--- config.mk ---
export PLATFORM = ihp-sg13g2
export DESIGN_NAME = mem_read_arbiter
export DESIGN_NICKNAME = d
export VERILOG_FILES = /design/src/rtl/mem_read_arbiter.sv
export SDC_FILE = /design/constraint.sdc
export NUM_CORES = 1
export LEC_CHECK = 0
export ABC_AREA = 1
export BUFFER_PORTS_ARGS = -buffer_cell sg13g2_buf_2
export CORE_AREA = 20 20 146 149
export CTS_CLUSTER_DIAMETER = 60
export DETAILED_ROUTE_END_ITERATION = 12
export DIE_AREA = 0 0 166 169
export PLACE_DENSITY_LB_ADDON = 0.05
export SLEW_MARGIN = 0
export SYNTH_ARGS = -nofsm -noshare
export SYNTH_HDL_FRONTEND = slang
export SYNTH_SLANG_ARGS = --single-unit
--- constraint.sdc ---
create_clock -name clk -period 2.7 [get_ports clk]
set_input_delay 0.81 -clock clk [delete_from_list [all_inputs] [get_ports clk]]
set_output_delay 0.81 -clock clk [all_outputs]
set_load 0.005 [all_outputs]
--- src/rtl/mem_read_arbiter.sv ---
// Shares one memory read port between instruction fetch (I) and loads (D), one read in flight.
// Optional macro MEM_ARB_RR_EN: round-robin arbitration instead of fixed D-over-I priority.
`timescale 1ns/1ps
module mem_read_arbiter #(
  parameter int ADDR_W = 64,
  parameter int DATA_W = 64
) (
  input  logic              clk,
  input  logic              rst,
  input  logic              i_ren,
  input  logic [ADDR_W-1:0] i_raddr,
  input  logic              i_flush,
  output logic              i_rvalid,
  output logic [DATA_W-1:0] i_rdata,
  input  logic              d_ren,
  input  logic [ADDR_W-1:0] d_raddr,
  output logic              d_rvalid,
  output logic [DATA_W-1:0] d_rdata,
  output logic              mem_ren,
  output logic [ADDR_W-1:0] mem_raddr,
  input  logic              mem_rvalid,
  input  logic [DATA_W-1:0] mem_rdata,
  output logic [1:0]        dbg_state
);

  // Handshake: a requester raises x_ren with x_raddr stable and holds both until the
  // single-cycle x_rvalid pulse; the memory answers each one-cycle mem_ren with one mem_rvalid.
  typedef enum logic [1:0] {
    IDLE   = 2'd0,
    BUSY_I = 2'd1,
    BUSY_D = 2'd2
  } state_e;

  state_e            state_q, state_d;
  logic              drop_q, drop_d;
  logic              mem_ren_q, mem_ren_d;
  logic [ADDR_W-1:0] mem_raddr_q, mem_raddr_d;
  logic              gnt_i, gnt_d;
  logic              i_hit, d_hit;

`ifdef MEM_ARB_RR_EN
  // lg_q = 0: I was granted last, 1: D was granted last
  logic lg_q, lg_d;

  always_comb begin
    gnt_i = i_ren;
    gnt_d = d_ren;
    if (i_ren && d_ren) begin
      gnt_i = lg_q;
      gnt_d = !lg_q;
    end
  end
`else
  always_comb begin
    gnt_d = d_ren;
    gnt_i = i_ren && !d_ren;
  end
`endif

  always_comb begin
    state_d     = state_q;
    drop_d      = drop_q;
    mem_ren_d   = 1'b0;
    mem_raddr_d = '0;
    i_hit       = 1'b0;
    d_hit       = 1'b0;
`ifdef MEM_ARB_RR_EN
    lg_d        = lg_q;
`endif
    case (state_q)
      IDLE: begin
        if (gnt_i) begin
          state_d     = BUSY_I;
          mem_ren_d   = 1'b1;
          mem_raddr_d = i_raddr;
          drop_d      = i_flush;
`ifdef MEM_ARB_RR_EN
          lg_d        = 1'b0;
`endif
        end else if (gnt_d) begin
          state_d     = BUSY_D;
          mem_ren_d   = 1'b1;
          mem_raddr_d = d_raddr;
`ifdef MEM_ARB_RR_EN
          lg_d        = 1'b1;
`endif
        end
      end
      BUSY_I: begin
        if (i_flush) drop_d = 1'b1;
        // a flush arriving with the response still kills it
        if (mem_rvalid) begin
          i_hit   = !(drop_q || i_flush);
          state_d = IDLE;
          drop_d  = 1'b0;
        end
      end
      BUSY_D: begin
        if (mem_rvalid) begin
          d_hit   = 1'b1;
          state_d = IDLE;
        end
      end
      default: state_d = IDLE;
    endcase
  end

  always_ff @(posedge clk) begin
    if (rst) begin
      state_q     <= IDLE;
      drop_q      <= 1'b0;
      mem_ren_q   <= 1'b0;
      mem_raddr_q <= '0;
    end else begin
      state_q     <= state_d;
      drop_q      <= drop_d;
      mem_ren_q   <= mem_ren_d;
      mem_raddr_q <= mem_raddr_d;
    end
  end

`ifdef MEM_ARB_RR_EN
  always_ff @(posedge clk) begin
    if (rst) lg_q <= 1'b0;
    else     lg_q <= lg_d;
  end
`endif

  // Responses are steered combinationally; reset masks anything still arriving.
  assign i_rvalid  = i_hit && !rst;
  assign d_rvalid  = d_hit && !rst;
  assign i_rdata   = i_rvalid ? mem_rdata : '0;
  assign d_rdata   = d_rvalid ? mem_rdata : '0;
  assign mem_ren   = mem_ren_q;
  assign mem_raddr = mem_raddr_q;
  assign dbg_state = state_q;

endmodule

==> qor.csv, run 1 <==
stage;metric;value;unit
timing;finalMaxSlewViolations;0;
floorplan;fp-row-count;33;
outcome;status;finished, violations left;
global_routing;grt_use_total;11.9;%
cells_and_area;final_util;70.9;%
route;drc;0;
setup_path;path_max_fanout;8;
timing;timing.final.ws_setup;0.192;ns
cells_and_area;regArea;3330;µm²
yosys;synth_xor_area_share;0;%
floorplan;dieWidth;166;µm
clocking;cts-buffers-inserted;17;
setup_path;critical-path-max-stage-delay;0.14;ns
yosys;synth_mux_area_share;0;%
yosys;netlist_instances;511;
setup_path;cp.depth;10;
timing;fin_skew;0.00343;ns
setup_path;crit_chain;buf_2, inv_2, nand2_1, or3_1, nor2_2, inv_2, buf_2, buf_1, nor2_1, buf_2;
pwr;p_leak;359;nW
timing;fanout_violations;1;
route;drtIter0Drc;174;
setup_path;ff2ff_path_depth;6;
yosys;ys.warnings.count;1;
setup_path;critPathKind;input port to primary output;
clocking;postCtsSetupRepairBufs;0;
cells_and_area;final_common_cell;buf_2;
yosys;syn-cell-area;6510;µm²
global_routing;grt_use_metal4;0;%
setup_path;crit_start;rst;
yosys;ys_seq_area_share;51.2;%
route;ant_nets;0;
setup_path;cpMostUsedCell;buf_2;
route;postRouteWirelength;25500;µm
pwr;p_total;2.48;mW
cells_and_area;drive_above_1_share;41.0;%
clocking;root_buffer;buf_4;
setup_path;r2r-start;dbg_state[1];
clocking;htreeDepth;4;
setup_path;cp_num_buf_inv;6;
place;io_buffers;394;
route;vias;4561;
yosys;synth_top_area_share;51.2;%
worst_hold_path;hold_class;flip-flop to flip-flop;
pwr;p_per_area;223;nW/µm²
timing;fin_tns_setup;0;ns
cells_and_area;multiInputGateArea;2160;µm²
floorplan;nWellTaps;0;
yosys;synth_simple_gate_area_share;23.9;%
cells_and_area;area_delta_synth_final;71.0;%
place;dpl.hpwl;22900;µm
setup_path;end_kind;primary output;
timing;min_period_over_period;92.9;%
timing;setup_viol;0;
global_routing;grt_overflow;0;
clocking;clock_latency;0.33;ns
clocking;cts_tree;done;
yosys;yosysUniqueCellTypes;17;
global_routing;grt_use_metal3;20.0;%
clocking;cts_resized;0;
floorplan;core;15700;µm²
clocking;cts.clk_slew.worst_paths;0.03;ns
timing;worst_pin_slew;0.239;ns
floorplan;ioPinCount;395;
place;gp_congestion;0.713;
cells_and_area;nets;1209;
setup_path;critPathLaunchType;input port;
global_routing;antenna_found_initial;0;
yosys;synth_comb_area_leader;simple AND/OR/NAND/NOR gates;
setup_path;reg2reg_slack;1.41;ns
outcome;violations;max-fanout violations;
yosys;avgSynthCellArea;12.7;µm²
yosys;synth_seq_cells;68;
yosys;synth_compound_gate_area_share;9.34;%
global_routing;grt_pass1_wl;35900;µm
pwr;vdd_drop_max;6300;µV
setup_path;cp-endpoint;i_rdata[20];
cells_and_area;diodes;0;
clocking;postCtsHoldBufs;0;
floorplan;die_h;169;µm
global_routing;grt.metal2_usage;28.8;%
yosys;synth_area_leaders;dfrbpq_1 51%, nor2_1 15%, inv_1 11%, o21ai_1 8.9%, nand2_1 7.9%;
floorplan;start_util;41.5;%
global_routing;grt_pass1_vias;4646;
cells_and_area;fillers;823;
floorplan;die-area;28100;µm²
timing;max_freq;0.399;GHz
route;wl_per_cell;25.0;µm
clocking;cts_sinks;68;
route;routed_via_density;4.47;
setup_path;critical_path_required;1.89;ns
flow_run;drv_cap;0;
route;drt_pass1_iterations;4;
timing;finalCriticalPeriod;2.51;ns
setup_path;r2r-end;mem_raddr[63];
cells_and_area;final_cell_mix;398 x buf_2, 148 x inv_1, 131 x nor2_1;
timing;hold_viol_final;0;
setup_path;cp_top_family;buffers and inverters;
timing;relSlewSlack;90.5;%
setup_path;critPathSlowestCell;or3_1;
global_routing;busiest_layer;Metal2;
yosys;synth_top_area_cell;dfrbpq_1;
place;place_ws;0.203;ns
timing;rsz0062_at_grt;no;
setup_path;cp.arrival;1.70;ns
global_routing;grt_max_degree;17;
clocking;clock_path_buffers;2;
[Yosys cell counts, drive strengths merged]
cell and instances:
nand3 4, or3 1, inv 138, nand2 71, o21ai 64, a21oi 3
nor2 132, dfrbpq 68, nand3b 1, nor3 1, tiehi 1, or2 1
buf 26
[metal layers]
metal	up-vias	wire, µm
Metal1	2463	-
Metal2	2002	12900
Metal3	96	12200
Metal4	0	464
Metal5	-	0
[worst min-delay path by stage]
stage | cells after the start | startpoint | slack, ns | endpoint
3_3_place_gp | 2 | drop_q | 0.30 | drop_q
2_1_floorplan | 2 | drop_q | 0.27 | drop_q
5_1_grt | 2 | drop_q | 0.32 | drop_q
3_5_place_dp | 2 | drop_q | 0.30 | drop_q
4_1_cts | 2 | drop_q | 0.31 | drop_q
6_report | 2 | drop_q | 0.31 | drop_q
[cells by family after synthesis]
kind of cell / count (synthesis)
buf+inv: 164
simple gates: 211
compound gates: 67
other cells: 1
flops: 68
[sequential cells by signal, summed over array words and instances, names as in the netlist]
name       count
drop_q         1
mem_raddr     64
mem_ren        1
dbg_state      2
[layout make-up]
class	count	share of cell area [%]
flip-flops and latches	68	29.9
tie cells	68	4.44
inverters	138	6.79
clock buffers	17	3.52
multi-input cells	278	19.5
repair buffers	440	35.3
clock inverters	12	0.587
[per-stage QoR]
| step | hold slack (ns) | instances | cell area [µm²] |
|---|---|---|---|
| final | 0.307 | 1021 | 11100 |
| after global routing | 0.323 | 1021 | 11100 |
| after CTS | 0.308 | 1021 | 11100 |
| after detailed placement | 0.299 | 992 | 10700 |
| after global placement | 0.296 | 992 | 10700 |
| after floorplan | 0.270 | 578 | 6990 |
[tightest hold or removal path, cell delays in order, from the launching register on]
cell and delay [ns]:
dfrbpq_1 0.18, nand2_1 0.04, a21oi_1 0.05
[report_power, final]
| part | switching (mW) | total [mW] | internal, mW |
|---|---|---|---|
| Clock | 0.277 | 0.736 | 0.459 |
| Combinational | 0.145 | 0.291 | 0.146 |
| Sequential | 0.00985 | 1.45 | 1.44 |
| Total | 0.432 | 2.48 | 2.05 |
(Power assumes the default switching activity.)
==> run 2, diff against run 1 <==
--- a/config.mk
+++ b/config.mk
@@ -11,7 +11,7 @@
 export CTS_CLUSTER_DIAMETER = 60
 export DETAILED_ROUTE_END_ITERATION = 12
 export DIE_AREA = 0 0 166 169
-export PLACE_DENSITY_LB_ADDON = 0.05
+export PLACE_DENSITY_LB_ADDON = 0.2
 export SLEW_MARGIN = 0
 export SYNTH_ARGS = -nofsm -noshare
 export SYNTH_HDL_FRONTEND = slang
==> qor.csv, run 2 (synthesized netlist as in run 1, its figures left out) <==
stage;metric;value;unit
timing;min_period_over_period;92.3;%
route;vias;4586;
floorplan;start_util;41.5;%
clocking;postCtsSetupRepairBufs;0;
setup_path;critPathSlowestCell;buf_1;
setup_path;cp.arrival;1.68;ns
timing;setup_viol;0;
setup_path;critPathKind;input port to primary output;
cells_and_area;nets;1208;
worst_hold_path;min_path_cells;2;
global_routing;antenna_found_initial;0;
route;wl_per_cell;25.3;µm
cells_and_area;diodes;0;
timing;hold_viol_final;0;
clocking;postCtsHoldBufs;0;
global_routing;grt_overflow;0;
pwr;swShare;17.7;%
setup_path;critical-path-max-stage-delay;0.15;ns
cells_and_area;largest_reg_flops;64;
setup_path;crit_chain;buf_2, inv_2, nand2_1, nor2_1, inv_1, buf_4, buf_1, nor2_1, buf_2;
timing;fin_tns_setup;0;ns
global_routing;grt_pass1_vias;4480;
timing;finalCriticalPeriod;2.49;ns
route;drt_pass1_iterations;4;
floorplan;dieWidth;166;µm
setup_path;crit_start;rst;
place;io_buffers;394;
place;placed_area;10700;µm²
global_routing;grt_use_total;12.1;%
floorplan;die-area;28100;µm²
clocking;cts-buffers-inserted;17;
place;dpl.hpwl;23200;µm
clocking;cts_sinks;68;
pwr;p_int;2.05;mW
clocking;htreeDepth;4;
setup_path;reg2reg_slack;1.33;ns
timing;relSlewSlack;90.8;%
floorplan;die_h;169;µm
timing;rsz0062_at_grt;no;
route;postRouteWirelength;25800;µm
route;drtIter0Drc;197;
pwr;vdd_drop_max;5400;µV
timing;fin_skew;0.00352;ns
pwr;p_per_area;223;nW/µm²
timing;fanout_violations;1;
cells_and_area;final_util;71.0;%
outcome;status;finished, violations left;
floorplan;core;15700;µm²
cells_and_area;final_common_cell;buf_2;
cells_and_area;fin_area;11100;µm²
floorplan;fp-row-count;33;
route;wl_metal3;11900;µm
route;wl_metal4;845;µm
setup_path;critical_path_required;1.89;ns
route;drc;0;
floorplan;ioPinCount;395;
setup_path;cp_num_buf_inv;6;
clocking;clock_path_buffers;2;
route;dr.max_layer_used;Metal4;
clocking;cts_resized;0;
clocking;cts.clk_slew.worst_paths;0.03;ns
outcome;violations;max-fanout violations;
pwr;pwr-share-seq;58.4;%
place;gp_congestion;0.741;
setup_path;end_kind;primary output;
route;ant_nets;0;
clocking;clock_latency;0.33;ns
cells_and_area;final_cell_mix;400 x buf_2, 148 x inv_1, 131 x nor2_1;
worst_hold_path;hold_class;flip-flop to flip-flop;
route;wl_metal2;13100;µm
pwr;p_sw;0.440;mW
clocking;cts_tree;done;
clocking;root_buffer;buf_4;
worst_hold_path;holdPathEnd;drop_q;
timing;worst_pin_slew;0.230;ns
setup_path;r2r-start;dbg_state[1];
global_routing;grt_max_degree;17;
setup_path;cp_top_family;buffers and inverters;
cells_and_area;area_delta_synth_final;71.2;%
floorplan;nWellTaps;0;
global_routing;grt_pass1_wl;36200;µm
cells_and_area;drive_above_1_share;41.6;%
pwr;p_clk_share;30.0;%
timing;finalMaxSlewViolations;0;
setup_path;critPathLaunchType;input port;
timing;whs;0.300;ns
pwr;p_leak;350;nW
timing;max_freq;0.401;GHz
setup_path;r2r-end;mem_raddr[38];
pwr;p_comb_share;11.7;%
setup_path;ff2ff_path_depth;8;
worst_hold_path;hp-start;drop_q;
flow_run;drv_cap;0;
route;routed_via_density;4.50;
setup_path;path_max_fanout;8;
-- run 2: cell count changes in the layout (fill, tap and decap cells not counted) --
| cell | previous run | this run |
|---|---|---|
| buf_4 | 2 | 5 |
| buf_2 | 398 | 400 |
| buf_1 | 41 | 35 |
-- run 2: tightest hold or removal path, delay by kind of cell, from the launching register on --
family | cells | cell delay, ns
flops | 1 | 0.18
simple gates | 1 | 0.04
compound gates | 1 | 0.05
-- run 2: cell type report --
class / count / area [µm²]
fillers: 880 / 4550
repair buffers: 439 / 3940
flip-flops and latches: 68 / 3330
multi-input cells: 278 / 2160
inverters: 138 / 755
tie cells: 68 / 494
clock buffers: 17 / 392
clock inverters: 12 / 65.3
-- run 2: power groups by stage --
stage	logic [mW]	clock network, mW	registers [mW]
final	0.291	0.745	1.45
after detailed placement	0.289	0	1.47
after global routing	0.323	0.814	1.46
after global placement	0.286	0	1.46
after CTS	0.290	0.766	1.45
after floorplan	0.0928	0	1.47
-- run 2: stage by stage --
step / setup WS [ns] / cells / power (mW)
global placement: 0.285 / 991 / 1.75
detailed placement: 0.222 / 991 / 1.75
global route: 0.129 / 1020 / 2.59
floorplan: 0.548 / 578 / 1.56
CTS: 0.220 / 1020 / 2.51
finish: 0.207 / 1020 / 2.49
-- run 2: worst max path at each step --
| stage | endpoint | slack [ns] | depth (start not counted) |
|---|---|---|---|
| 2_1_floorplan | i_rdata[10] | 0.55 | 7 |
| 3_3_place_gp | d_rdata[30] | 0.28 | 9 |
| 3_5_place_dp | d_rdata[33] | 0.22 | 9 |
| 4_1_cts | d_rdata[33] | 0.22 | 9 |
| 5_1_grt | d_rdata[33] | 0.13 | 9 |
| 6_report | d_rdata[33] | 0.21 | 9 |
-- run 2: per-layer routing --
metal	track usage, %	vias up
Metal1	-	2458
Metal2	29.0	2006
Metal3	20.0	122
Metal4	0.669	0
Metal5	0	-
==> run 3, diff against run 2 <==
--- a/config.mk
+++ b/config.mk
@@ -7,12 +7,11 @@
 export LEC_CHECK = 0
 export ABC_AREA = 1
 export BUFFER_PORTS_ARGS = -buffer_cell sg13g2_buf_2
-export CORE_AREA = 20 20 146 149
+export CORE_AREA = 20 20 158 161
 export CTS_CLUSTER_DIAMETER = 60
 export DETAILED_ROUTE_END_ITERATION = 12
-export DIE_AREA = 0 0 166 169
+export DIE_AREA = 0 0 178 181
 export PLACE_DENSITY_LB_ADDON = 0.2
-export SLEW_MARGIN = 0
 export SYNTH_ARGS = -nofsm -noshare
 export SYNTH_HDL_FRONTEND = slang
 export SYNTH_SLANG_ARGS = --single-unit
==> constraint.sdc (replaced) <==
create_clock -name clk -period 2.2 [get_ports clk]
set_input_delay 0.66 -clock clk [delete_from_list [all_inputs] [get_ports clk]]
set_output_delay 0.66 -clock clk [all_outputs]
set_load 0.005 [all_outputs]
==> qor.csv, run 3 (synthesized netlist as in run 1, its figures left out) <==
stage;metric;value;unit
floorplan;ioPinCount;395;
global_routing;grt_max_degree;17;
global_routing;grt_use_total;10.1;%
setup_path;path_max_fanout;8;
timing;rsz0062_at_grt;no;
worst_hold_path;holdPathEnd;drop_q;
setup_path;critical_path_required;1.54;ns
setup_path;critPathSlowestCell;or3_1;
timing;whs;0.301;ns
setup_path;cp_num_buf_inv;6;
global_routing;grt_pass1_wl;34300;µm
setup_path;critPathKind;input port to primary output;
timing;finalMaxSlewViolations;0;
floorplan;core;18700;µm²
setup_path;critical-path-max-stage-delay;0.14;ns
place;gp_congestion;0.697;
timing;fin_skew;0.00397;ns
setup_path;r2r-end;mem_raddr[2];
floorplan;dieWidth;178;µm
route;vias;4368;
pwr;p_per_area;273;nW/µm²
clocking;root_buffer;buf_4;
cells_and_area;regArea;3330;µm²
clocking;cts_tree;done;
pwr;p_leak;538;nW
route;drc;0;
global_routing;antenna_found_initial;0;
clocking;cts_sinks;68;
worst_hold_path;hold_class;flip-flop to flip-flop;
cells_and_area;largest_reg_flops;64;
timing;max_freq;0.471;GHz
clocking;clock_latency;0.33;ns
setup_path;reg2reg_slack;1.04;ns
worst_hold_path;hp-start;drop_q;
floorplan;nWellTaps;0;
timing;fin_tns_setup;0;ns
cells_and_area;diodes;0;
global_routing;grt_pass1_vias;4319;
flow_run;drv_cap;0;
cells_and_area;area_delta_synth_final;71.8;%
floorplan;fp-row-count;36;
timing;hold_viol_final;0;
floorplan;start_util;34.7;%
cells_and_area;fillers;1115;
setup_path;cp.arrival;1.46;ns
route;ant_nets;0;
route;routed_via_density;4.27;
floorplan;die_h;181;µm
timing;fanout_violations;1;
route;wl_per_cell;24.5;µm
cells_and_area;multiInputGateArea;2160;µm²
setup_path;cp_top_family;buffers and inverters;
setup_path;crit_chain;buf_2, inv_2, nand2_1, or3_1, nor2_2, inv_2, buf_4, buf_1, nor2_1, buf_2;
cells_and_area;drive_above_1_share;41.6;%
timing;setup_viol;0;
worst_hold_path;min_path_cells;2;
route;drtIter0Drc;240;
timing;finalCriticalPeriod;2.12;ns
clocking;cts_resized;0;
outcome;violations;max-fanout violations;
clocking;postCtsHoldBufs;0;
setup_path;end_kind;primary output;
setup_path;ff2ff_path_depth;7;
clocking;htreeDepth;4;
route;drt_pass1_iterations;4;
outcome;status;finished, violations left;
timing;relSlewSlack;92.4;%
setup_path;critPathLaunchType;input port;
place;dpl.hpwl;22500;µm
place;io_buffers;394;
pwr;vdd_drop_max;4990;µV
cells_and_area;final_cell_mix;402 x buf_2, 148 x inv_1, 131 x nor2_1;
setup_path;r2r-start;dbg_state[1];
global_routing;grt_overflow;0;
clocking;clock_path_buffers;2;
route;postRouteWirelength;25100;µm
timing;worst_pin_slew;0.190;ns
cells_and_area;final_common_cell;buf_2;
floorplan;die-area;32200;µm²
clocking;postCtsSetupRepairBufs;0;
cells_and_area;nets;1212;
timing;min_period_over_period;96.5;%
clocking;cts.clk_slew.worst_paths;0.03;ns
clocking;cts-buffers-inserted;17;
-- run 3: cell count changes in the layout (fill, tap and decap cells not counted) --
| cell | delta |
|---|---|
| buf_2 | +2 |
| buf_1 | +2 |
-- run 3: worst min-delay path, stage by stage (launching register included) --
cell and delay (ns):
dfrbpq_1 0.18, nand2_1 0.04, a21oi_1 0.05
-- run 3: worst max path at each step --
stage	from	to	slack (ns)	depth (start not counted)
final	rst	i_rdata[23]	0.08	10
after global routing	rst	i_rdata[52]	0.001	10
after CTS	rst	i_rdata[51]	0.06	10
after detailed placement	rst	i_rdata[51]	0.07	10
after global placement	rst	i_rdata[44]	0.09	10
after floorplan	rst	i_rdata[10]	0.35	7
-- run 3: cell type report --
cell class              count  area share, %
repair buffers            443           35.6
inverters                 138           6.75
clock buffers              17           3.51
multi-input cells         278           19.4
tie cells                  68           4.42
clock inverters            12          0.585
flip-flops and latches     68           29.8
-- run 3: through the flow --
stage               total power, mW  instances  worst slack [ns]  utilization, %  cell area (µm²)
global route                   3.18       1024           0.00147            59.6            11200
global placement               2.15        995            0.0949            57.1            10700
floorplan                      1.92        578             0.348               -             6990
CTS                            3.08       1024            0.0642            59.6            11200
finish                         3.05       1024            0.0767            59.6            11200
detailed placement             2.16        995            0.0689            57.1            10700
-- run 3: routing by layer --
metal   up-vias  part of all wire (%)  wire length, µm  global-route usage, %
Metal2     1828                    49            12300                   23.1
Metal3       68                    49            12400                   17.7
Metal1     2468                     -                -                      -
Metal5        -                0.0080                2                      0
Metal4        4                   1.6              396                 0.0964
-- run 3: where the power goes --
part	switching (mW)	internal (mW)	total, mW
logic	0.177	0.180	0.357
registers	0.0116	1.77	1.78
clock network	0.347	0.563	0.911
